## src/rtl/semaphore_timer_datapath_pkg.sv

```systemverilog
// Shared types and helpers for the semaphore datapath and its control FSM.
package semaphore_timer_datapath_pkg;

   typedef enum logic [1:0] {RED, GREEN, YELLOW} estado_t;

   // The product can exceed 32 bits at realistic clock rates, so widen before dividing
   function automatic int lim_cycles(input int hz, input int tenths);
      return int'((longint'(hz) * longint'(tenths)) / 64'sd10);
   endfunction

   function automatic int cnt_width(input int lim);
      return (lim > 1) ? $clog2(lim) : 1;
   endfunction

endpackage

```

## src/rtl/semaphore_timer_datapath_if.sv

```systemverilog
// Strobe/flag bundle between the semaphore FSM (master) and its timer datapath (slave).
interface semaphore_timer_datapath_if;

   logic load_Reg5s;
   logic clear_Reg5s;
   logic load_Reg7s;
   logic clear_Reg7s;
   logic load_Reg05s;
   logic clear_Reg05s;
   logic ped_btn;
   logic fim_5s;
   logic fim_7s;
   logic fim_05s;
   logic pedestrian;

   modport master (
      output load_Reg5s, clear_Reg5s, load_Reg7s, clear_Reg7s,
             load_Reg05s, clear_Reg05s, ped_btn,
      input  fim_5s, fim_7s, fim_05s, pedestrian
   );

   modport slave (
      input  load_Reg5s, clear_Reg5s, load_Reg7s, clear_Reg7s,
             load_Reg05s, clear_Reg05s, ped_btn,
      output fim_5s, fim_7s, fim_05s, pedestrian
   );

endinterface

```

## src/rtl/semaphore_timer_datapath_phase_timer.sv

```systemverilog
// Phase timer: wrapping counter of LIM cycles with a combinational terminal flag.
module semaphore_timer_datapath_phase_timer
   import semaphore_timer_datapath_pkg::*;
#(
   parameter int LIM = 50
) (
   input  logic clk,
   input  logic rst,
   input  logic load,
   input  logic clear,
   output logic fim
);

   localparam int W = cnt_width(LIM);
   localparam logic [W-1:0] LAST = W'(LIM - 1);

   logic [W-1:0] r_cnt;

   // Load outranks clear: yellow asserts both and the timer must keep running
   always_ff @(posedge clk) begin
      if (rst) begin
         r_cnt <= '0;
      end else if (load) begin
         r_cnt <= (r_cnt == LAST) ? '0 : r_cnt + 1'b1;
      end else if (clear) begin
         r_cnt <= '0;
      end
   end

   assign fim = load && (r_cnt == LAST);

endmodule

```

## src/rtl/semaphore_timer_datapath.sv

```systemverilog
// Semaphore datapath: three phase timers plus pedestrian button conditioning.
// Optional feature macro: SEMAPHORE_PED_LATCH_EN (hold the request until yellow serves it).
module semaphore_timer_datapath
   import semaphore_timer_datapath_pkg::*;
#(
   parameter int CLK_HZ          = 50_000_000,
   parameter int DEBOUNCE_CYCLES = 1_000_000
) (
   input  logic                      clk,
   input  logic                      rst,
   semaphore_timer_datapath_if.slave bus
);

   localparam int T5_LIM  = lim_cycles(CLK_HZ, 50);
   localparam int T7_LIM  = lim_cycles(CLK_HZ, 70);
   localparam int T05_LIM = lim_cycles(CLK_HZ, 5);

   localparam int DEB_W = cnt_width(DEBOUNCE_CYCLES);
   localparam logic [DEB_W-1:0] DEB_LAST = DEB_W'(DEBOUNCE_CYCLES - 1);

   logic w_fim5s;
   logic w_fim7s;
   logic w_fim05s;
   logic w_risePulse;

   logic             r_sync1;
   logic             r_pedS;
   logic [DEB_W-1:0] r_debCnt;
   logic             r_debLvl;
   logic             r_debLvlQ;

   semaphore_timer_datapath_phase_timer #(.LIM(T5_LIM)) u_timer5s (
      .clk   (clk),
      .rst   (rst),
      .load  (bus.load_Reg5s),
      .clear (bus.clear_Reg5s),
      .fim   (w_fim5s)
   );

   semaphore_timer_datapath_phase_timer #(.LIM(T7_LIM)) u_timer7s (
      .clk   (clk),
      .rst   (rst),
      .load  (bus.load_Reg7s),
      .clear (bus.clear_Reg7s),
      .fim   (w_fim7s)
   );

   semaphore_timer_datapath_phase_timer #(.LIM(T05_LIM)) u_timer05s (
      .clk   (clk),
      .rst   (rst),
      .load  (bus.load_Reg05s),
      .clear (bus.clear_Reg05s),
      .fim   (w_fim05s)
   );

   assign bus.fim_5s  = w_fim5s;
   assign bus.fim_7s  = w_fim7s;
   assign bus.fim_05s = w_fim05s;

   // The accepted level only moves after DEBOUNCE_CYCLES consecutive disagreeing samples
   always_ff @(posedge clk) begin
      if (rst) begin
         r_sync1   <= 1'b0;
         r_pedS    <= 1'b0;
         r_debCnt  <= '0;
         r_debLvl  <= 1'b0;
         r_debLvlQ <= 1'b0;
      end else begin
         r_sync1   <= bus.ped_btn;
         r_pedS    <= r_sync1;
         r_debLvlQ <= r_debLvl;
         if (r_pedS != r_debLvl) begin
            if (r_debCnt == DEB_LAST) begin
               r_debLvl <= r_pedS;
               r_debCnt <= '0;
            end else begin
               r_debCnt <= r_debCnt + 1'b1;
            end
         end else begin
            r_debCnt <= '0;
         end
      end
   end

   assign w_risePulse = r_debLvl & ~r_debLvlQ;

`ifdef SEMAPHORE_PED_LATCH_EN
   logic r_pedReq;

   // Entering yellow means the request was served; that clear beats a simultaneous new press
   always_ff @(posedge clk) begin
      if (rst) begin
         r_pedReq <= 1'b0;
      end else if (bus.load_Reg05s) begin
         r_pedReq <= 1'b0;
      end else if (w_risePulse) begin
         r_pedReq <= 1'b1;
      end
   end

   assign bus.pedestrian = r_pedReq;
`else
   logic r_pedPulse;

   always_ff @(posedge clk) begin
      if (rst) begin
         r_pedPulse <= 1'b0;
      end else begin
         r_pedPulse <= w_risePulse;
      end
   end

   assign bus.pedestrian = r_pedPulse;
`endif

endmodule

```

## src/flat_wrapper.sv

```systemverilog
// flat-port wrapper written by rule: the top's interface ports become plain ports
module semaphore_timer_datapath_flat import semaphore_timer_datapath_pkg::*;
#(
   parameter int CLK_HZ          = 50_000_000,
   parameter int DEBOUNCE_CYCLES = 1_000_000
)
  (clk, rst, bus_load_Reg5s, bus_clear_Reg5s, bus_load_Reg7s, bus_clear_Reg7s, bus_load_Reg05s, bus_clear_Reg05s, bus_ped_btn, bus_fim_5s, bus_fim_7s, bus_fim_05s, bus_pedestrian);
  semaphore_timer_datapath_if bus_i ();
  input  logic clk;
  input  logic rst;
  input wire logic [$bits(bus_i.load_Reg5s)-1:0] bus_load_Reg5s;
  input wire logic [$bits(bus_i.clear_Reg5s)-1:0] bus_clear_Reg5s;
  input wire logic [$bits(bus_i.load_Reg7s)-1:0] bus_load_Reg7s;
  input wire logic [$bits(bus_i.clear_Reg7s)-1:0] bus_clear_Reg7s;
  input wire logic [$bits(bus_i.load_Reg05s)-1:0] bus_load_Reg05s;
  input wire logic [$bits(bus_i.clear_Reg05s)-1:0] bus_clear_Reg05s;
  input wire logic [$bits(bus_i.ped_btn)-1:0] bus_ped_btn;
  output wire logic [$bits(bus_i.fim_5s)-1:0] bus_fim_5s;
  output wire logic [$bits(bus_i.fim_7s)-1:0] bus_fim_7s;
  output wire logic [$bits(bus_i.fim_05s)-1:0] bus_fim_05s;
  output wire logic [$bits(bus_i.pedestrian)-1:0] bus_pedestrian;
  assign bus_i.load_Reg5s = bus_load_Reg5s;
  assign bus_i.clear_Reg5s = bus_clear_Reg5s;
  assign bus_i.load_Reg7s = bus_load_Reg7s;
  assign bus_i.clear_Reg7s = bus_clear_Reg7s;
  assign bus_i.load_Reg05s = bus_load_Reg05s;
  assign bus_i.clear_Reg05s = bus_clear_Reg05s;
  assign bus_i.ped_btn = bus_ped_btn;
  assign bus_fim_5s = bus_i.fim_5s;
  assign bus_fim_7s = bus_i.fim_7s;
  assign bus_fim_05s = bus_i.fim_05s;
  assign bus_pedestrian = bus_i.pedestrian;
  semaphore_timer_datapath #(.CLK_HZ(CLK_HZ), .DEBOUNCE_CYCLES(DEBOUNCE_CYCLES)) u_core (.clk(clk), .rst(rst), .bus(bus_i));
endmodule
```

## config.mk

```make
export PLATFORM = asap7
export DESIGN_NAME = semaphore_timer_datapath_flat
export DESIGN_NICKNAME = d
export VERILOG_FILES = /design/src/rtl/semaphore_timer_datapath_pkg.sv /design/src/rtl/semaphore_timer_datapath_if.sv /design/src/rtl/semaphore_timer_datapath_phase_timer.sv /design/src/rtl/semaphore_timer_datapath.sv /design/src/flat_wrapper.sv
export SDC_FILE = /design/constraint.sdc
export NUM_CORES = 1
export LEC_CHECK = 0
export BUFFER_PORTS_ARGS = -buffer_cell BUFx2_ASAP7_75t_R
export CAP_MARGIN = 20
export CORE_MARGIN = 1.5
export CORE_UTILIZATION = 57
export CORNER = BC
export CTS_CLUSTER_SIZE = 16
export DETAILED_ROUTE_END_ITERATION = 8
export GPL_ROUTABILITY_DRIVEN = 0
export GPL_TIMING_DRIVEN = 0
export HOLD_SLACK_MARGIN = 5.0
export PLACE_DENSITY = 0.79
export SLEW_MARGIN = 20
export SYNTH_ARGS = -nofsm -noshare
export SYNTH_HDL_FRONTEND = slang
export SYNTH_SLANG_ARGS = --single-unit
```

## constraint.sdc

```tcl
# times in ps, capacitances in fF
create_clock -name clk -period 250 [get_ports clk]
set_input_delay 25 -clock clk [delete_from_list [all_inputs] [get_ports clk]]
set_output_delay 25 -clock clk [all_outputs]
set_load 1 [all_outputs]
```

==> impl_results.html, run 1 <==
<table>
<tr><th>Metric</th><th>Value</th></tr>
<tr><th colspan="2">Outcome</th></tr>
<tr><td>Run status</td><td>finished, final reports clean</td></tr>
<tr><th colspan="2">STA</th></tr>
<tr><td>Count of final hold-check violations</td><td>0</td></tr>
<tr><td>Max frequency</td><td>4050 MHz</td></tr>
<tr><td>RSZ-0062 raised after global routing</td><td>yes</td></tr>
<tr><td>Number of setup violations in the final report</td><td>0</td></tr>
<tr><td>Post-Route Skew</td><td>3.95 ps</td></tr>
<tr><td>Final min period</td><td>247 ps</td></tr>
<tr><td>Pin slew with the least headroom to its limit</td><td>65.1 ps</td></tr>
<tr><td>Normalized max-slew margin</td><td>79.7%</td></tr>
<tr><td>Summed negative setup slack over all endpoints</td><td>0 ps</td></tr>
<tr><td>Final Max Slew Viols</td><td>0</td></tr>
<tr><td>Smallest hold slack</td><td>7.59 ps</td></tr>
<tr><td>Final clock period utilization by the worst path</td><td>98.8%</td></tr>
<tr><th colspan="2">Power and ir drop</th></tr>
<tr><td>Static leakage</td><td>64.0 nW</td></tr>
<tr><td>Total net switching power</td><td>0.000267 W</td></tr>
<tr><td>Clock power share</td><td>32.5%</td></tr>
<tr><td>Peak VDD IR</td><td>4270 uV</td></tr>
<tr><td>Internal power</td><td>0.000803 W</td></tr>
<tr><td>Net switching fraction of the power</td><td>24.9%</td></tr>
<tr><td>Proportion of power drawn by flip-flops and latches</td><td>60.4%</td></tr>
<tr><td>Power per cell area</td><td>11000 nW/um^2</td></tr>
<tr><td>Portion of total power attributed to combinational logic</td><td>7.0%</td></tr>
<tr><th colspan="2">Yosys</th></tr>
<tr><td>Top-count cell post-synth</td><td>DFFHQNx1</td></tr>
<tr><td>Adder-cell area share of the yosys netlist</td><td>0%</td></tr>
<tr><td>Synth top cells by count</td><td>DFFHQNx1 (107), OR3x1 (82), INVx1 (57), OR4x1 (51), NAND2x1 (49)</td></tr>
<tr><td>Syn nets</td><td>714</td></tr>
<tr><td>Biggest area contributors in the synthesized netlist</td><td>DFFHQNx1 (36%), OR3x1 (8.2%), OR4x1 (6.0%)</td></tr>
<tr><td>Dominant combinational cell family by area after synthesis</td><td>simple AND/OR/NAND/NOR gates</td></tr>
<tr><td>Post-synth top area share</td><td>35.7%</td></tr>
<tr><td>Cell type contributing the most total cell area after synthesis</td><td>DFFHQNx1</td></tr>
<tr><td>Sequential fraction of the synthesis area</td><td>35.7%</td></tr>
<tr><td>Synthesized area per cell</td><td>0.124 sq um</td></tr>
<tr><td>Share of the synthesized area in compound gates (AO/OA/AOI/OAI)</td><td>14.4%</td></tr>
<tr><td>Xor/xnor cell area share of the yosys netlist</td><td>2.77%</td></tr>
<tr><td>Yosys warnings</td><td>1</td></tr>
<tr><td>Basic-gate share of the synthesized area counting and, or, nand and nor cells</td><td>40.8%</td></tr>
<tr><td>Most common flop cell mapped by yosys</td><td>DFFHQNx1</td></tr>
<tr><td>Synthesized flop and latch total</td><td>107</td></tr>
<tr><td>Proportion of synthesized flip-flops having asynchronous set or reset</td><td>0%</td></tr>
<tr><td>Post-synthesis instance total</td><td>705</td></tr>
<tr><td>Total standard cell area after synthesis</td><td>87.4 sq um</td></tr>
<tr><td>Unique masters post-synth</td><td>34</td></tr>
<tr><th colspan="2">Layout</th></tr>
<tr><td>Sequential cell area in the final layout</td><td>31.4 sq um</td></tr>
<tr><td>Count of filler cells inserted in the layout</td><td>800</td></tr>
<tr><td>Fraction of layout instances using a drive strength above 1</td><td>28.4%</td></tr>
<tr><td>Net total in the final layout</td><td>790</td></tr>
<tr><td>Total area of multi-input combinational cells</td><td>50.7 sq um</td></tr>
<tr><td>Synthesis-to-finish area growth</td><td>11.3%</td></tr>
<tr><td>Diodes inserted</td><td>0</td></tr>
<tr><td>Finished Layout Cells</td><td>875</td></tr>
<tr><th colspan="2">Placed design</th></tr>
<tr><td>Cell count after placement</td><td>805</td></tr>
<tr><td>IO buf count</td><td>10</td></tr>
<tr><td>DP Wirelength</td><td>1.19 mm</td></tr>
<tr><th colspan="2">Routing</th></tr>
<tr><td>Residual DRC count</td><td>0</td></tr>
<tr><td>Residual antenna-violating net count after detailed routing</td><td>0</td></tr>
<tr><td>Iteration-0 DRC count of the detailed router</td><td>165</td></tr>
<tr><td>Total length of routed wires</td><td>1.72 mm</td></tr>
<tr><td>Detail-routed net length per standard cell</td><td>1.97 um</td></tr>
<tr><td>Vias after detailed routing</td><td>6684</td></tr>
<tr><td>Via density per instance</td><td>7.64</td></tr>
<tr><td>1st-pass router iterations</td><td>4</td></tr>
<tr><th colspan="2">Critical path</th></tr>
<tr><td>Critical path startpoint category</td><td>register</td></tr>
<tr><td>Crit Path Max Fanout</td><td>7</td></tr>
<tr><td>WS Path Type</td><td>register to register</td></tr>
<tr><td>Critical path required time</td><td>293 ps</td></tr>
<tr><td>CP Capture Type</td><td>register</td></tr>
<tr><td>Data arrival at the endpoint of the critical path</td><td>290 ps</td></tr>
<tr><th colspan="2">GRT</th></tr>
<tr><td>Global-route wire length before repair</td><td>2.83 mm</td></tr>
<tr><td>Pin count of the biggest net entering global routing</td><td>17</td></tr>
<tr><td>Via count of the first global-routing pass</td><td>6186</td></tr>
<tr><td>Grt total ovfl</td><td>0</td></tr>
<tr><td>Global-route usage over all layers</td><td>9.03%</td></tr>
<tr><th colspan="2">Run</th></tr>
<tr><td>Number of max-cap violations</td><td>0</td></tr>
<tr><th colspan="2">Clock tree</th></tr>
<tr><td>Level count of the clock H-tree</td><td>3</td></tr>
<tr><td>CTS max path bufs</td><td>2</td></tr>
<tr><td>Clock tree from TritonCTS</td><td>done</td></tr>
<tr><td>Root buffer cell</td><td>BUFx4</td></tr>
<tr><td>CTS buffer count</td><td>9</td></tr>
<tr><td>Clock Sink Count</td><td>107</td></tr>
<tr><td>Clock insertion delay at the later pin of the skew report</td><td>51 ps</td></tr>
<tr><td>Clock transition at the registers of the reported paths</td><td>23 ps</td></tr>
<tr><th colspan="2">Floorplanning</th></tr>
<tr><td>Overall die width</td><td>15.4 um</td></tr>
<tr><td>Die Footprint</td><td>237 sq um</td></tr>
<tr><td>Boundary pin count</td><td>13</td></tr>
<tr><td>Die extent in y</td><td>15.4 um</td></tr>
<tr><td>Initial standard-cell utilization of the core</td><td>58.2%</td></tr>
<tr><td>Row cnt</td><td>45</td></tr>
<tr><td>Placeable core region</td><td>150 sq um</td></tr>
<tr><th colspan="2">Hold path</th></tr>
<tr><td>Hold crit path type</td><td>primary input to register</td></tr>
</table>
## stage by stage
step / power [W] / utilization [%] / setup WS [ps] / instance area [sq um]
2_1_floorplan: 0.000730 / - / -6.44 / 87.4
3_3_place_gp: 0.000742 / 60.4 / -14.8 / 90.7
3_5_place_dp: 0.000743 / 60.4 / -17.6 / 90.7
4_1_cts: 0.00107 / 63.6 / 0.509 / 95.6
5_1_grt: 0.00109 / 64.8 / -3.69 / 97.3
6_report: 0.00107 / 64.8 / 3.10 / 97.3
## registers in the layout (all words and copies together) (netlist names)
register                 cells
u_core.u_timer5s.r_cnt      28
u_core.r_debLvl              1
u_core.r_debCnt             20
u_core.u_timer7s.r_cnt      29
u_core.r_debLvlQ             1
u_core.r_sync1               1
u_core.u_timer05s.r_cnt     25
u_core.bus.pedestrian        1
u_core.r_pedS                1
## layout make-up
class | count | share of cell area, %
multi-input cells | 500 | 52.1
flip-flops and latches | 107 | 32.2
repair buffers | 66 | 5.69
plain buffers | 40 | 3.10
well taps | 90 | 2.70
inverters | 57 | 2.58
clock buffers | 11 | 1.30
clock inverters | 4 | 0.300
## worst max-delay path: stages (launching register included)
cell and delay [ps]:
DFFHQNx1 42, OR5x1 34, BUFx3 18, OR5x1 37
OR5x1 40, OR3x2 30, XOR2x2 24, AND2x2 14
## final timing paths
path	cells after the start	slack, ps	to	from
setup reg to reg	7	3	u_core.r_debCnt[18]	u_core.r_debCnt[4]
setup / recovery	7	3	u_core.r_debCnt[18]	u_core.r_debCnt[4]
hold / removal	4	8	u_core.r_sync1	bus_ped_btn
hold reg to reg	1	36	u_core.r_pedS	u_core.r_sync1
## power groups by stage
stage | clock [W] | combinational [W] | sequential, W
finish | 0.000348 | 0.0000754 | 0.000646
global route | 0.000367 | 0.0000785 | 0.000647
CTS | 0.000351 | 0.0000750 | 0.000646
detailed placement | 0 | 0.0000684 | 0.000675
global placement | 0 | 0.0000679 | 0.000674
floorplan | 0 | 0.0000558 | 0.000674
## cell usage in the layout, fill, tap and decap left out, types with 22 or more instances in the layout
cell      instances
DFFHQNx1         95
OR3x1            82
AOI21x1          25
OR5x1            26
BUFx2            49
OR2x2            22
NOR2x1           46
AO21x1           27
NAND2x1          49
BUFx3            57
OR4x1            50
INVx1            56
AND3x1           43
## metal layers
metal	track usage (%)	wire length, um	up-vias	share of wire, %
M1	-	-	2674	-
M2	20.5	660	3618	38
M5	1.60	21	0	1.2
M4	2.24	135	26	7.8
M7	0	0	-	0
M6	0	0	0	0
M3	19.1	904	366	52
## cell families after synthesis
family | after synthesis
buffers and inverters | 98
XOR/XNOR | 15
AND/OR/NAND/NOR | 374
AO/OA/AOI/OAI | 111
flip-flops | 107
## repair_timing
item / 4_1_cts / 5_1_grt
resized for setup: 14 / 6
pin swaps: 9 / 14
endpoints found under the setup margin: 14 / 14
hold endpoints to repair: 10 / 0
hold buffers: 7 / 0
setup buffers: 30 / 19
Note: power is estimated with default switching activity, not from simulation.
==> inputs of run 2 (changes only) <==
==> constraint.sdc (replaced) <==
# times in ps, capacitances in fF
create_clock -name clk -period 208 [get_ports clk]
set_input_delay 20.8 -clock clk [delete_from_list [all_inputs] [get_ports clk]]
set_output_delay 20.8 -clock clk [all_outputs]
set_load 1 [all_outputs]
==> impl_results.html, run 2 (same netlist as run 1, synthesis figures left out) <==
<table>
<tr><th>Metric</th><th>Value</th></tr>
<tr><th colspan="2">Critical path</th></tr>
<tr><td>Critical path required time</td><td>187 ps (was 293 ps)</td></tr>
<tr><td>Worst setup slack for register-to-register paths</td><td>-31 ps (was 3 ps)</td></tr>
<tr><td>Data arrival at the endpoint of the critical path</td><td>220 ps (was 290 ps)</td></tr>
<tr><td>WS Path Type</td><td>register to output port (was register to register)</td></tr>
<tr><td>Worst setup path start</td><td>u_core.u_timer7s.r_cnt[14] (was u_core.r_debCnt[4])</td></tr>
<tr><td>Crit Path Max Fanout</td><td>7 (unchanged)</td></tr>
<tr><td>CP Capture Type</td><td>output port (was register)</td></tr>
<tr><td>Length in cells of the worst reg-to-reg path</td><td>7 (unchanged)</td></tr>
<tr><td>Capturing instance or port of the critical path</td><td>bus_fim_7s (was u_core.r_debCnt[18])</td></tr>
<tr><td>Capture point of the worst reg-to-reg path</td><td>u_core.u_timer7s.r_cnt[23] (was u_core.r_debCnt[18])</td></tr>
<tr><td>Critical path startpoint category</td><td>register (unchanged)</td></tr>
<tr><td>Worst reg2reg path startpoint</td><td>u_core.u_timer7s.r_cnt[12] (was u_core.r_debCnt[4])</td></tr>
<tr><th colspan="2">GRT</th></tr>
<tr><td>Global-route usage over all layers</td><td>9.58% (was 9.03%)</td></tr>
<tr><td>Via count of the first global-routing pass</td><td>6498 (was 6186)</td></tr>
<tr><td>Pin count of the biggest net entering global routing</td><td>18 (was 17)</td></tr>
<tr><td>Global-route wire length before repair</td><td>2.96 mm (was 2.83 mm)</td></tr>
<tr><td>Grt total ovfl</td><td>0 (unchanged)</td></tr>
<tr><th colspan="2">Layout</th></tr>
<tr><td>Commonest cells after routing, fill and taps aside</td><td>BUFx3 (105), DFFHQNx1 (94), OR3x1 (78), INVx1 (55), OR4x1 (48) (was DFFHQNx1 (95), OR3x1 (82), BUFx3 (57), INVx1 (56), OR4x1 (50))</td></tr>
<tr><td>Fraction of layout instances using a drive strength above 1</td><td>35.5% (was 28.4%)</td></tr>
<tr><td>Final Cell Area</td><td>106 sq um (was 97.3 sq um)</td></tr>
<tr><td>Synthesis-to-finish area growth</td><td>21.3% (was 11.3%)</td></tr>
<tr><td>Register bank with the most flops</td><td>u_core.u_timer7s.r_cnt (unchanged)</td></tr>
<tr><td>Biggest regs</td><td>u_core.u_timer7s.r_cnt x29, u_core.u_timer5s.r_cnt x28, u_core.u_timer05s.r_cnt x25 (unchanged)</td></tr>
<tr><td>Most common cell after layout, fill and taps aside</td><td>BUFx3 (was DFFHQNx1)</td></tr>
<tr><td>Net total in the final layout</td><td>852 (was 790)</td></tr>
<tr><td>Diodes inserted</td><td>0 (unchanged)</td></tr>
<tr><td>Flip-flop count of the largest register, all copies and words added</td><td>29 (unchanged)</td></tr>
<tr><td>Finished Layout Cells</td><td>938 (was 875)</td></tr>
<tr><th colspan="2">Clock tree</th></tr>
<tr><td>Clock transition at the registers of the reported paths</td><td>24 ps (was 23 ps)</td></tr>
<tr><td>CTS max path bufs</td><td>2 (unchanged)</td></tr>
<tr><td>Root buffer cell</td><td>BUFx4 (unchanged)</td></tr>
<tr><td>Level count of the clock H-tree</td><td>3 (unchanged)</td></tr>
<tr><td>CTS buffer count</td><td>9 (unchanged)</td></tr>
<tr><td>Clock insertion delay at the later pin of the skew report</td><td>53 ps (was 51 ps)</td></tr>
<tr><td>Clock tree from TritonCTS</td><td>done (unchanged)</td></tr>
<tr><td>Clock Sink Count</td><td>107 (unchanged)</td></tr>
<tr><th colspan="2">Routing</th></tr>
<tr><td>Total length of routed wires</td><td>1.92 mm (was 1.72 mm)</td></tr>
<tr><td>M4 wire length</td><td>189 um (was 135 um)</td></tr>
<tr><td>Via density per instance</td><td>7.67 (was 7.64)</td></tr>
<tr><td>Residual DRC count</td><td>0 (unchanged)</td></tr>
<tr><td>1st-pass router iterations</td><td>4 (unchanged)</td></tr>
<tr><td>Detail-routed net length per standard cell</td><td>2.04 um (was 1.97 um)</td></tr>
<tr><td>Residual antenna-violating net count after detailed routing</td><td>0 (unchanged)</td></tr>
<tr><td>Iteration-0 DRC count of the detailed router</td><td>128 (was 165)</td></tr>
<tr><td>Wire length on M2</td><td>673 um (was 660 um)</td></tr>
<tr><td>M3 wire len</td><td>1.02 mm (was 904 um)</td></tr>
<tr><td>Vias after detailed routing</td><td>7192 (was 6684)</td></tr>
<tr><th colspan="2">Power and ir drop</th></tr>
<tr><td>Peak VDD IR</td><td>6320 uV (was 4270 uV)</td></tr>
<tr><td>Net switching fraction of the power</td><td>23.2% (was 24.9%)</td></tr>
<tr><td>Portion of total power attributed to combinational logic</td><td>6.9% (was 7.0%)</td></tr>
<tr><td>Internal power</td><td>0.00113 W (was 0.000803 W)</td></tr>
<tr><td>Static leakage</td><td>77.7 nW (was 64.0 nW)</td></tr>
<tr><td>Power consumption</td><td>0.00147 W (was 0.00107 W)</td></tr>
<tr><td>Proportion of power drawn by flip-flops and latches</td><td>52.8% (was 60.4%)</td></tr>
<tr><td>Total net switching power</td><td>0.000342 W (was 0.000267 W)</td></tr>
<tr><td>Power per cell area</td><td>13900 nW/um^2 (was 11000 nW/um^2)</td></tr>
<tr><td>Clock power share</td><td>40.3% (was 32.5%)</td></tr>
<tr><th colspan="2">STA</th></tr>
<tr><td>Final Max Slew Viols</td><td>0 (unchanged)</td></tr>
<tr><td>Worst setup margin</td><td>-33.0 ps (was 3.10 ps)</td></tr>
<tr><td>Pin slew with the least headroom to its limit</td><td>66.6 ps (was 65.1 ps)</td></tr>
<tr><td>Max frequency</td><td>4150 MHz</td></tr>
<tr><td>Final min period</td><td>241 ps</td></tr>
<tr><td>Count of final hold-check violations</td><td>0 (unchanged)</td></tr>
<tr><td>Number of setup violations in the final report</td><td>34 (was 0)</td></tr>
<tr><td>RSZ-0062 raised after global routing</td><td>yes (unchanged)</td></tr>
<tr><td>Final clock period utilization by the worst path</td><td>116%</td></tr>
<tr><td>Post-Route Skew</td><td>4.57 ps (was 3.95 ps)</td></tr>
<tr><td>Normalized max-slew margin</td><td>79.2% (was 79.7%)</td></tr>
<tr><th colspan="2">Floorplanning</th></tr>
<tr><td>Overall die width</td><td>15.4 um (unchanged)</td></tr>
<tr><td>Initial standard-cell utilization of the core</td><td>58.2% (unchanged)</td></tr>
<tr><td>Boundary pin count</td><td>13 (unchanged)</td></tr>
<tr><td>Die Footprint</td><td>237 sq um (unchanged)</td></tr>
<tr><td>Die extent in y</td><td>15.4 um (unchanged)</td></tr>
<tr><td>Row cnt</td><td>45 (unchanged)</td></tr>
<tr><td>Placeable core region</td><td>150 sq um (unchanged)</td></tr>
<tr><th colspan="2">Run</th></tr>
<tr><td>Number of max-cap violations</td><td>0 (unchanged)</td></tr>
<tr><th colspan="2">Placed design</th></tr>
<tr><td>Cell count after placement</td><td>805 (unchanged)</td></tr>
<tr><td>DP Area</td><td>91.0 sq um (was 90.7 sq um)</td></tr>
<tr><td>IO buf count</td><td>10 (unchanged)</td></tr>
<tr><td>DP Wirelength</td><td>1.17 mm (was 1.19 mm)</td></tr>
<tr><th colspan="2">Hold path</th></tr>
<tr><td>Hold crit path type</td><td>primary input to register (unchanged)</td></tr>
<tr><th colspan="2">Outcome</th></tr>
<tr><td>Failing checks</td><td>setup timing</td></tr>
<tr><td>Run status</td><td>finished, violations left (was finished, final reports clean)</td></tr>
</table>
run 2: cell types whose count changed in the layout (fill, tap and decap cells not counted), moves of 2 or more:
cell	before	now
BUFx3	57	105
BUFx6f	0	17
BUFx2	49	44
NAND2x1	49	45
NAND2x2	0	4
OR3x1	82	78
OR3x2	1	5
BUFx24	0	3
BUFx4f	1	4
INVx3	4	1
OR2x4	4	2
OR2x6	0	2
OR4x1	50	48
OR4x2	1	3
run 2: per-layer routing:
layer | vias to the layer above | global-route usage [%] | part of all wire, %
M7 | - | 0 | 0
M6 | 0 | 0 | 0
M5 | 0 | 1.78 | 1.7
M4 | 47 | 2.83 | 9.9
M3 | 484 | 20.7 | 53
M2 | 3863 | 20.8 | 35
M1 | 2798 | - | -
run 2: area by class of cell:
type	count	area [sq um]
Multi-Input combinational cell	500	51.5
Inverter	57	2.52
Timing Repair Buffer	134	12.4
Buffer	34	2.83
Clock inverter	2	0.394
Fill cell	702	44.2
Sequential cell	107	31.4
Clock buffer	14	2.38
Tap cell	90	2.62
run 2: power by group through the flow:
| stage | logic, W | clock network [W] | registers, W |
|---|---|---|---|
| after floorplan | 0.0000675 | 0 | 0.000810 |
| after global placement | 0.0000823 | 0 | 0.000811 |
| after detailed placement | 0.0000828 | 0 | 0.000811 |
| after CTS | 0.0000984 | 0.000592 | 0.000776 |
| after global routing | 0.000105 | 0.000613 | 0.000777 |
| final | 0.000101 | 0.000593 | 0.000776 |
run 2: how the worst min path moves through the flow:
stage / startpoint / endpoint / slack, ps / cells after the start
2_1_floorplan: bus_ped_btn / u_core.r_sync1 / 23 / 1
3_3_place_gp: bus_ped_btn / u_core.r_sync1 / 35 / 2
3_5_place_dp: u_core.r_sync1 / u_core.r_pedS / 35 / 1
4_1_cts: bus_clear_Reg7s / u_core.u_timer7s.r_cnt[12] / 6 / 4
5_1_grt: bus_clear_Reg5s / u_core.u_timer5s.r_cnt[0] / 7 / 4
6_report: bus_clear_Reg7s / u_core.u_timer7s.r_cnt[12] / 7 / 4
run 2: per-stage QoR:
stage	setup TNS [ps]	utilization [%]	worst slack (ps)	hold WS, ps
after floorplan	-553	-	-48.3	23.0
after global placement	-981	60.6	-57.0	34.8
after detailed placement	-1041	60.6	-59.7	34.7
after CTS	-555	68.7	-34.8	6.41
after global routing	-546	70.6	-38.8	6.93
final	-393	70.6	-33.0	6.75
run 2: repair_timing:
action                     in CTS  in global routing
resized for setup              41                 25
gates cloned                    1                  0
hold endpoints to repair       15                  0
setup endpoints to repair      47                 60
setup buffers                  83                 30
pin swaps                      64                 55
hold buffers                   11                  0
run 2: critical path, cell delays in order, from the launching register on:
cell	delay, ps
DFFHQNx2	54
AND4x1	25
AND5x1	31
AND5x2	27
NAND3x1	11
INVx1	8
BUFx3	13
==> inputs of run 3 (changes only) <==
--- a/config.mk
+++ b/config.mk
@@ -5,13 +5,13 @@
 export SDC_FILE = /design/constraint.sdc
 export NUM_CORES = 1
 export LEC_CHECK = 0
-export BUFFER_PORTS_ARGS = -buffer_cell BUFx2_ASAP7_75t_R
 export CAP_MARGIN = 20
 export CORE_MARGIN = 1.5
-export CORE_UTILIZATION = 57
+export CORE_UTILIZATION = 58
 export CORNER = BC
 export CTS_CLUSTER_SIZE = 16
 export DETAILED_ROUTE_END_ITERATION = 8
+export DONT_BUFFER_PORTS = 1
 export GPL_ROUTABILITY_DRIVEN = 0
 export GPL_TIMING_DRIVEN = 0
 export HOLD_SLACK_MARGIN = 5.0
@@ -19,4 +19,6 @@
 export SLEW_MARGIN = 20
 export SYNTH_ARGS = -nofsm -noshare
 export SYNTH_HDL_FRONTEND = slang
+export SYNTH_HIERARCHICAL = 1
+export SYNTH_MINIMUM_KEEP_SIZE = 0
 export SYNTH_SLANG_ARGS = --single-unit
==> constraint.sdc (replaced) <==
# times in ps, capacitances in fF
create_clock -name clk -period 208 [get_ports clk]
set_input_delay 20.8 -clock clk [delete_from_list [all_inputs] [get_ports clk]]
set_output_delay 20.8 -clock clk [all_outputs]
set_load 2 [all_outputs]
==> impl_results.html, run 3 <==
<table>
<tr><th>Metric</th><th>Value</th></tr>
<tr><th colspan="2">Outcome</th></tr>
<tr><td>Run status</td><td>finished, violations left (unchanged)</td></tr>
<tr><td>Failing checks</td><td>setup timing (unchanged)</td></tr>
<tr><th colspan="2">STA</th></tr>
<tr><td>Count of final hold-check violations</td><td>0 (unchanged)</td></tr>
<tr><td>Normalized max-slew margin</td><td>81.4% (was 79.2%)</td></tr>
<tr><td>Worst setup margin</td><td>-24.6 ps (was -33.0 ps)</td></tr>
<tr><td>Max frequency</td><td>4300 MHz (was 4150 MHz)</td></tr>
<tr><td>Number of setup violations in the final report</td><td>20 (was 34)</td></tr>
<tr><td>Final min period</td><td>233 ps (was 241 ps)</td></tr>
<tr><td>Final clock period utilization by the worst path</td><td>112% (was 116%)</td></tr>
<tr><td>RSZ-0062 raised after global routing</td><td>yes (unchanged)</td></tr>
<tr><td>Smallest hold slack</td><td>6.99 ps (was 6.75 ps)</td></tr>
<tr><td>Final Max Slew Viols</td><td>0 (unchanged)</td></tr>
<tr><td>Pin slew with the least headroom to its limit</td><td>59.4 ps (was 66.6 ps)</td></tr>
<tr><td>Post-Route Skew</td><td>4.32 ps (was 4.57 ps)</td></tr>
<tr><th colspan="2">Layout</th></tr>
<tr><td>Final Cell Area</td><td>108 sq um (was 106 sq um)</td></tr>
<tr><td>Fraction of layout instances using a drive strength above 1</td><td>37.6% (was 35.5%)</td></tr>
<tr><td>Flip-flop count of the largest register, all copies and words added</td><td>29 (unchanged)</td></tr>
<tr><td>Biggest regs</td><td>u_core/u_timer7s/r_cnt x29, u_core/u_timer5s/r_cnt x28, u_core/u_timer05s/r_cnt x25 (was u_core.u_timer7s.r_cnt x29, u_core.u_timer5s.r_cnt x28, u_core.u_timer05s.r_cnt x25)</td></tr>
<tr><td>Commonest cells after routing, fill and taps aside</td><td>DFFHQNx1 (93), BUFx3 (87), INVx1 (69), OR3x1 (60), NOR2x1 (52) (was BUFx3 (105), DFFHQNx1 (94), OR3x1 (78), INVx1 (55), OR4x1 (48))</td></tr>
<tr><td>Most common cell after layout, fill and taps aside</td><td>DFFHQNx1 (was BUFx3)</td></tr>
<tr><td>Diodes inserted</td><td>0 (unchanged)</td></tr>
<tr><td>Synthesis-to-finish area growth</td><td>16.3% (was 21.3%)</td></tr>
<tr><td>Register bank with the most flops</td><td>u_core/u_timer7s/r_cnt (was u_core.u_timer7s.r_cnt)</td></tr>
<tr><td>Net total in the final layout</td><td>853 (was 852)</td></tr>
<tr><th colspan="2">Floorplanning</th></tr>
<tr><td>Row cnt</td><td>46 (was 45)</td></tr>
<tr><td>Boundary pin count</td><td>13 (unchanged)</td></tr>
<tr><td>Placeable core region</td><td>156 sq um (was 150 sq um)</td></tr>
<tr><td>Overall die width</td><td>15.6 um (was 15.4 um)</td></tr>
<tr><td>Initial standard-cell utilization of the core</td><td>59.2% (was 58.2%)</td></tr>
<tr><td>Die extent in y</td><td>15.6 um (was 15.4 um)</td></tr>
<tr><td>Die Footprint</td><td>244 sq um (was 237 sq um)</td></tr>
<tr><th colspan="2">Clock tree</th></tr>
<tr><td>Clock transition at the registers of the reported paths</td><td>24 ps (about the same)</td></tr>
<tr><td>Clock insertion delay at the later pin of the skew report</td><td>52 ps (was 53 ps)</td></tr>
<tr><td>Clock Sink Count</td><td>107 (unchanged)</td></tr>
<tr><td>Root buffer cell</td><td>BUFx4 (unchanged)</td></tr>
<tr><td>Clock tree from TritonCTS</td><td>done (unchanged)</td></tr>
<tr><td>CTS max path bufs</td><td>2 (unchanged)</td></tr>
<tr><td>CTS buffer count</td><td>9 (unchanged)</td></tr>
<tr><td>Level count of the clock H-tree</td><td>3 (unchanged)</td></tr>
<tr><th colspan="2">Yosys</th></tr>
<tr><td>Basic-gate share of the synthesized area counting and, or, nand and nor cells</td><td>38.8% (was 40.8%)</td></tr>
<tr><td>Synthesized area per cell</td><td>0.128 sq um (was 0.124 sq um)</td></tr>
<tr><td>Post-synthesis instance total</td><td>725 (was 705)</td></tr>
<tr><td>Xor/xnor cell area share of the yosys netlist</td><td>3.12% (was 2.77%)</td></tr>
<tr><td>Yosys warnings</td><td>36 (was 1)</td></tr>
<tr><td>Synth top cells by count</td><td>DFFHQNx1 (107), INVx1 (70), OR3x1 (61), NOR2x1 (55), OR4x1 (47) (was DFFHQNx1 (107), OR3x1 (82), INVx1 (57), OR4x1 (51), NAND2x1 (49))</td></tr>
<tr><td>Post-synth top area share</td><td>33.7% (was 35.7%)</td></tr>
<tr><td>Syn nets</td><td>734 (was 714)</td></tr>
<tr><td>Proportion of synthesized flip-flops having asynchronous set or reset</td><td>0% (unchanged)</td></tr>
<tr><td>Most common flop cell mapped by yosys</td><td>DFFHQNx1 (unchanged)</td></tr>
<tr><td>Adder-cell area share of the yosys netlist</td><td>0% (unchanged)</td></tr>
<tr><td>Synthesized flop and latch total</td><td>107 (unchanged)</td></tr>
<tr><td>Dominant combinational cell family by area after synthesis</td><td>simple AND/OR/NAND/NOR gates (unchanged)</td></tr>
<tr><td>Top-count cell post-synth</td><td>DFFHQNx1 (unchanged)</td></tr>
<tr><td>Cell type contributing the most total cell area after synthesis</td><td>DFFHQNx1 (unchanged)</td></tr>
<tr><td>Unique masters post-synth</td><td>46 (was 34)</td></tr>
<tr><td>Sequential fraction of the synthesis area</td><td>33.7% (was 35.7%)</td></tr>
<tr><td>Biggest area contributors in the synthesized netlist</td><td>DFFHQNx1 (34%), OR3x1 (5.8%), NOR2x1 (5.2%) (was DFFHQNx1 (36%), OR3x1 (8.2%), OR4x1 (6.0%))</td></tr>
<tr><td>Total standard cell area after synthesis</td><td>92.5 sq um (was 87.4 sq um)</td></tr>
<tr><td>Share of the synthesized area in compound gates (AO/OA/AOI/OAI)</td><td>17.1% (was 14.4%)</td></tr>
<tr><th colspan="2">Hold path</th></tr>
<tr><td>Hold Crit Depth</td><td>4 (unchanged)</td></tr>
<tr><td>Hold crit path type</td><td>primary input to register (unchanged)</td></tr>
<tr><td>Hold worst-path end</td><td>u_core/r_debLvl (was u_core.u_timer7s.r_cnt[12])</td></tr>
<tr><td>Hold path start</td><td>rst (was bus_clear_Reg7s)</td></tr>
<tr><th colspan="2">Routing</th></tr>
<tr><td>Detail-routed net length per standard cell</td><td>2.04 um (about the same)</td></tr>
<tr><td>Total length of routed wires</td><td>1.92 mm (unchanged)</td></tr>
<tr><td>Residual DRC count</td><td>0 (unchanged)</td></tr>
<tr><td>Residual antenna-violating net count after detailed routing</td><td>0 (unchanged)</td></tr>
<tr><td>Via density per instance</td><td>7.82 (was 7.67)</td></tr>
<tr><td>Vias after detailed routing</td><td>7356 (was 7192)</td></tr>
<tr><td>Iteration-0 DRC count of the detailed router</td><td>253 (was 128)</td></tr>
<tr><td>1st-pass router iterations</td><td>4 (unchanged)</td></tr>
<tr><th colspan="2">Critical path</th></tr>
<tr><td>Critical path required time</td><td>187 ps (about the same)</td></tr>
<tr><td>WS Path Type</td><td>register to output port (unchanged)</td></tr>
<tr><td>Capture point of the worst reg-to-reg path</td><td>u_core/u_timer7s/r_cnt[22] (was u_core.u_timer7s.r_cnt[23])</td></tr>
<tr><td>Worst reg2reg path startpoint</td><td>u_core/u_timer7s/r_cnt[4] (was u_core.u_timer7s.r_cnt[12])</td></tr>
<tr><td>Critical path startpoint category</td><td>register (unchanged)</td></tr>
<tr><td>Length in cells of the worst reg-to-reg path</td><td>7 (unchanged)</td></tr>
<tr><td>Crit Path Max Fanout</td><td>6 (was 7)</td></tr>
<tr><td>Data arrival at the endpoint of the critical path</td><td>212 ps (was 220 ps)</td></tr>
<tr><td>Worst setup slack for register-to-register paths</td><td>-17 ps (was -31 ps)</td></tr>
<tr><td>CP Capture Type</td><td>output port (unchanged)</td></tr>
<tr><th colspan="2">Power and ir drop</th></tr>
<tr><td>Peak VDD IR</td><td>6130 uV (was 6320 uV)</td></tr>
<tr><td>Static leakage</td><td>76.2 nW (was 77.7 nW)</td></tr>
<tr><td>Power consumption</td><td>0.00133 W (was 0.00147 W)</td></tr>
<tr><td>Power per cell area</td><td>12400 nW/um^2 (was 13900 nW/um^2)</td></tr>
<tr><th colspan="2">GRT</th></tr>
<tr><td>Grt total ovfl</td><td>0 (unchanged)</td></tr>
<tr><td>Global-route usage over all layers</td><td>9.08% (was 9.58%)</td></tr>
<tr><td>Global-route wire length before repair</td><td>3.02 mm (was 2.96 mm)</td></tr>
<tr><td>Via count of the first global-routing pass</td><td>6656 (was 6498)</td></tr>
<tr><td>Pin count of the biggest net entering global routing</td><td>19 (was 18)</td></tr>
<tr><th colspan="2">Placed design</th></tr>
<tr><td>DP Area</td><td>95.2 sq um (was 91.0 sq um)</td></tr>
<tr><td>DP Wirelength</td><td>1.24 mm (was 1.17 mm)</td></tr>
<tr><td>IO buf count</td><td>0 (was 10)</td></tr>
<tr><td>Post-place setup slack</td><td>-25.8 ps (was -59.7 ps)</td></tr>
<tr><th colspan="2">Run</th></tr>
<tr><td>Number of max-cap violations</td><td>0 (unchanged)</td></tr>
</table>
## run 3: how the worst max path moves through the flow
stage,from,endpoint,slack (ps),cells past startpoint
finish,u_core/u_timer7s/r_cnt[4],bus_fim_7s,-25,4
global route,u_core/u_timer7s/r_cnt[4],bus_fim_7s,-31,4
CTS,u_core/u_timer05s/r_cnt[11],bus_fim_05s,-32,5
detailed placement,u_core/u_timer7s/r_cnt[0],u_core/u_timer7s/r_cnt[28],-26,7
global placement,u_core/u_timer7s/r_cnt[0],u_core/u_timer7s/r_cnt[28],-24,7
floorplan,u_core/u_timer7s/r_cnt[0],u_core/u_timer7s/r_cnt[28],-14,7
## run 3: what timing repair did
| item | in CTS | in global routing |
|---|---|---|
| gates cloned | 0 | 4 |
| pin swaps | 30 | 37 |
| endpoints found under the hold margin | 53 | 0 |
| hold buffers | 19 | 0 |
| gates resized for setup | 28 | 12 |
| setup endpoints to repair | 34 | 37 |
| setup buffers | 51 | 38 |
## run 3: metal layers
| layer | vias to the layer above | track usage, % | routed length [um] |
|---|---|---|---|
| M5 | 2 | 2.04 | 30 |
| M7 | - | 0 | 0 |
| M6 | 0 | 0 | 1 |
| M3 | 502 | 19.2 | 982 |
| M2 | 3959 | 21.0 | 709 |
| M4 | 33 | 1.52 | 192 |
| M1 | 2860 | - | - |
## run 3: report_power, final
group | internal (W) | switching, W
clock network | 0.000159 | 0.000291
logic | 0.0000460 | 0.0000607
registers | 0.000774 | 0.00000300
## run 3: cell type report
type	count	area (sq um)
buffer	31	3.30
tap	92	2.68
sequential	107	31.4
inverter	70	3.08
timing repair buffer	111	9.87
fill	746	48.8
clock inverter	6	0.773
multi-input combinational	514	55.3
clock buffer	10	1.15
## run 3: cells by family (layout without fill, tap and decap cells)
logic type,count (synthesis),count (layout)
AND/OR/NAND/NOR,364,364
buffers and inverters,105,228
flip-flops,107,107
XOR/XNOR,18,18
AO/OA/AOI/OAI,131,132
## run 3: through the flow
stage | TNS [ps] | cells | utilization, %
floorplan | -88.4 | 725 | -
global placement | -338 | 817 | 60.9
detailed placement | -374 | 817 | 60.9
CTS | -157 | 903 | 66.4
global route | -305 | 941 | 68.8
finish | -200 | 941 | 68.8
## run 3: critical path, cell delays in order, from the launching register on
cell and delay [ps]:
DFFHQNx2 53, OR4x1 27, OR4x1 30, OR4x2 38, NOR2x2 11
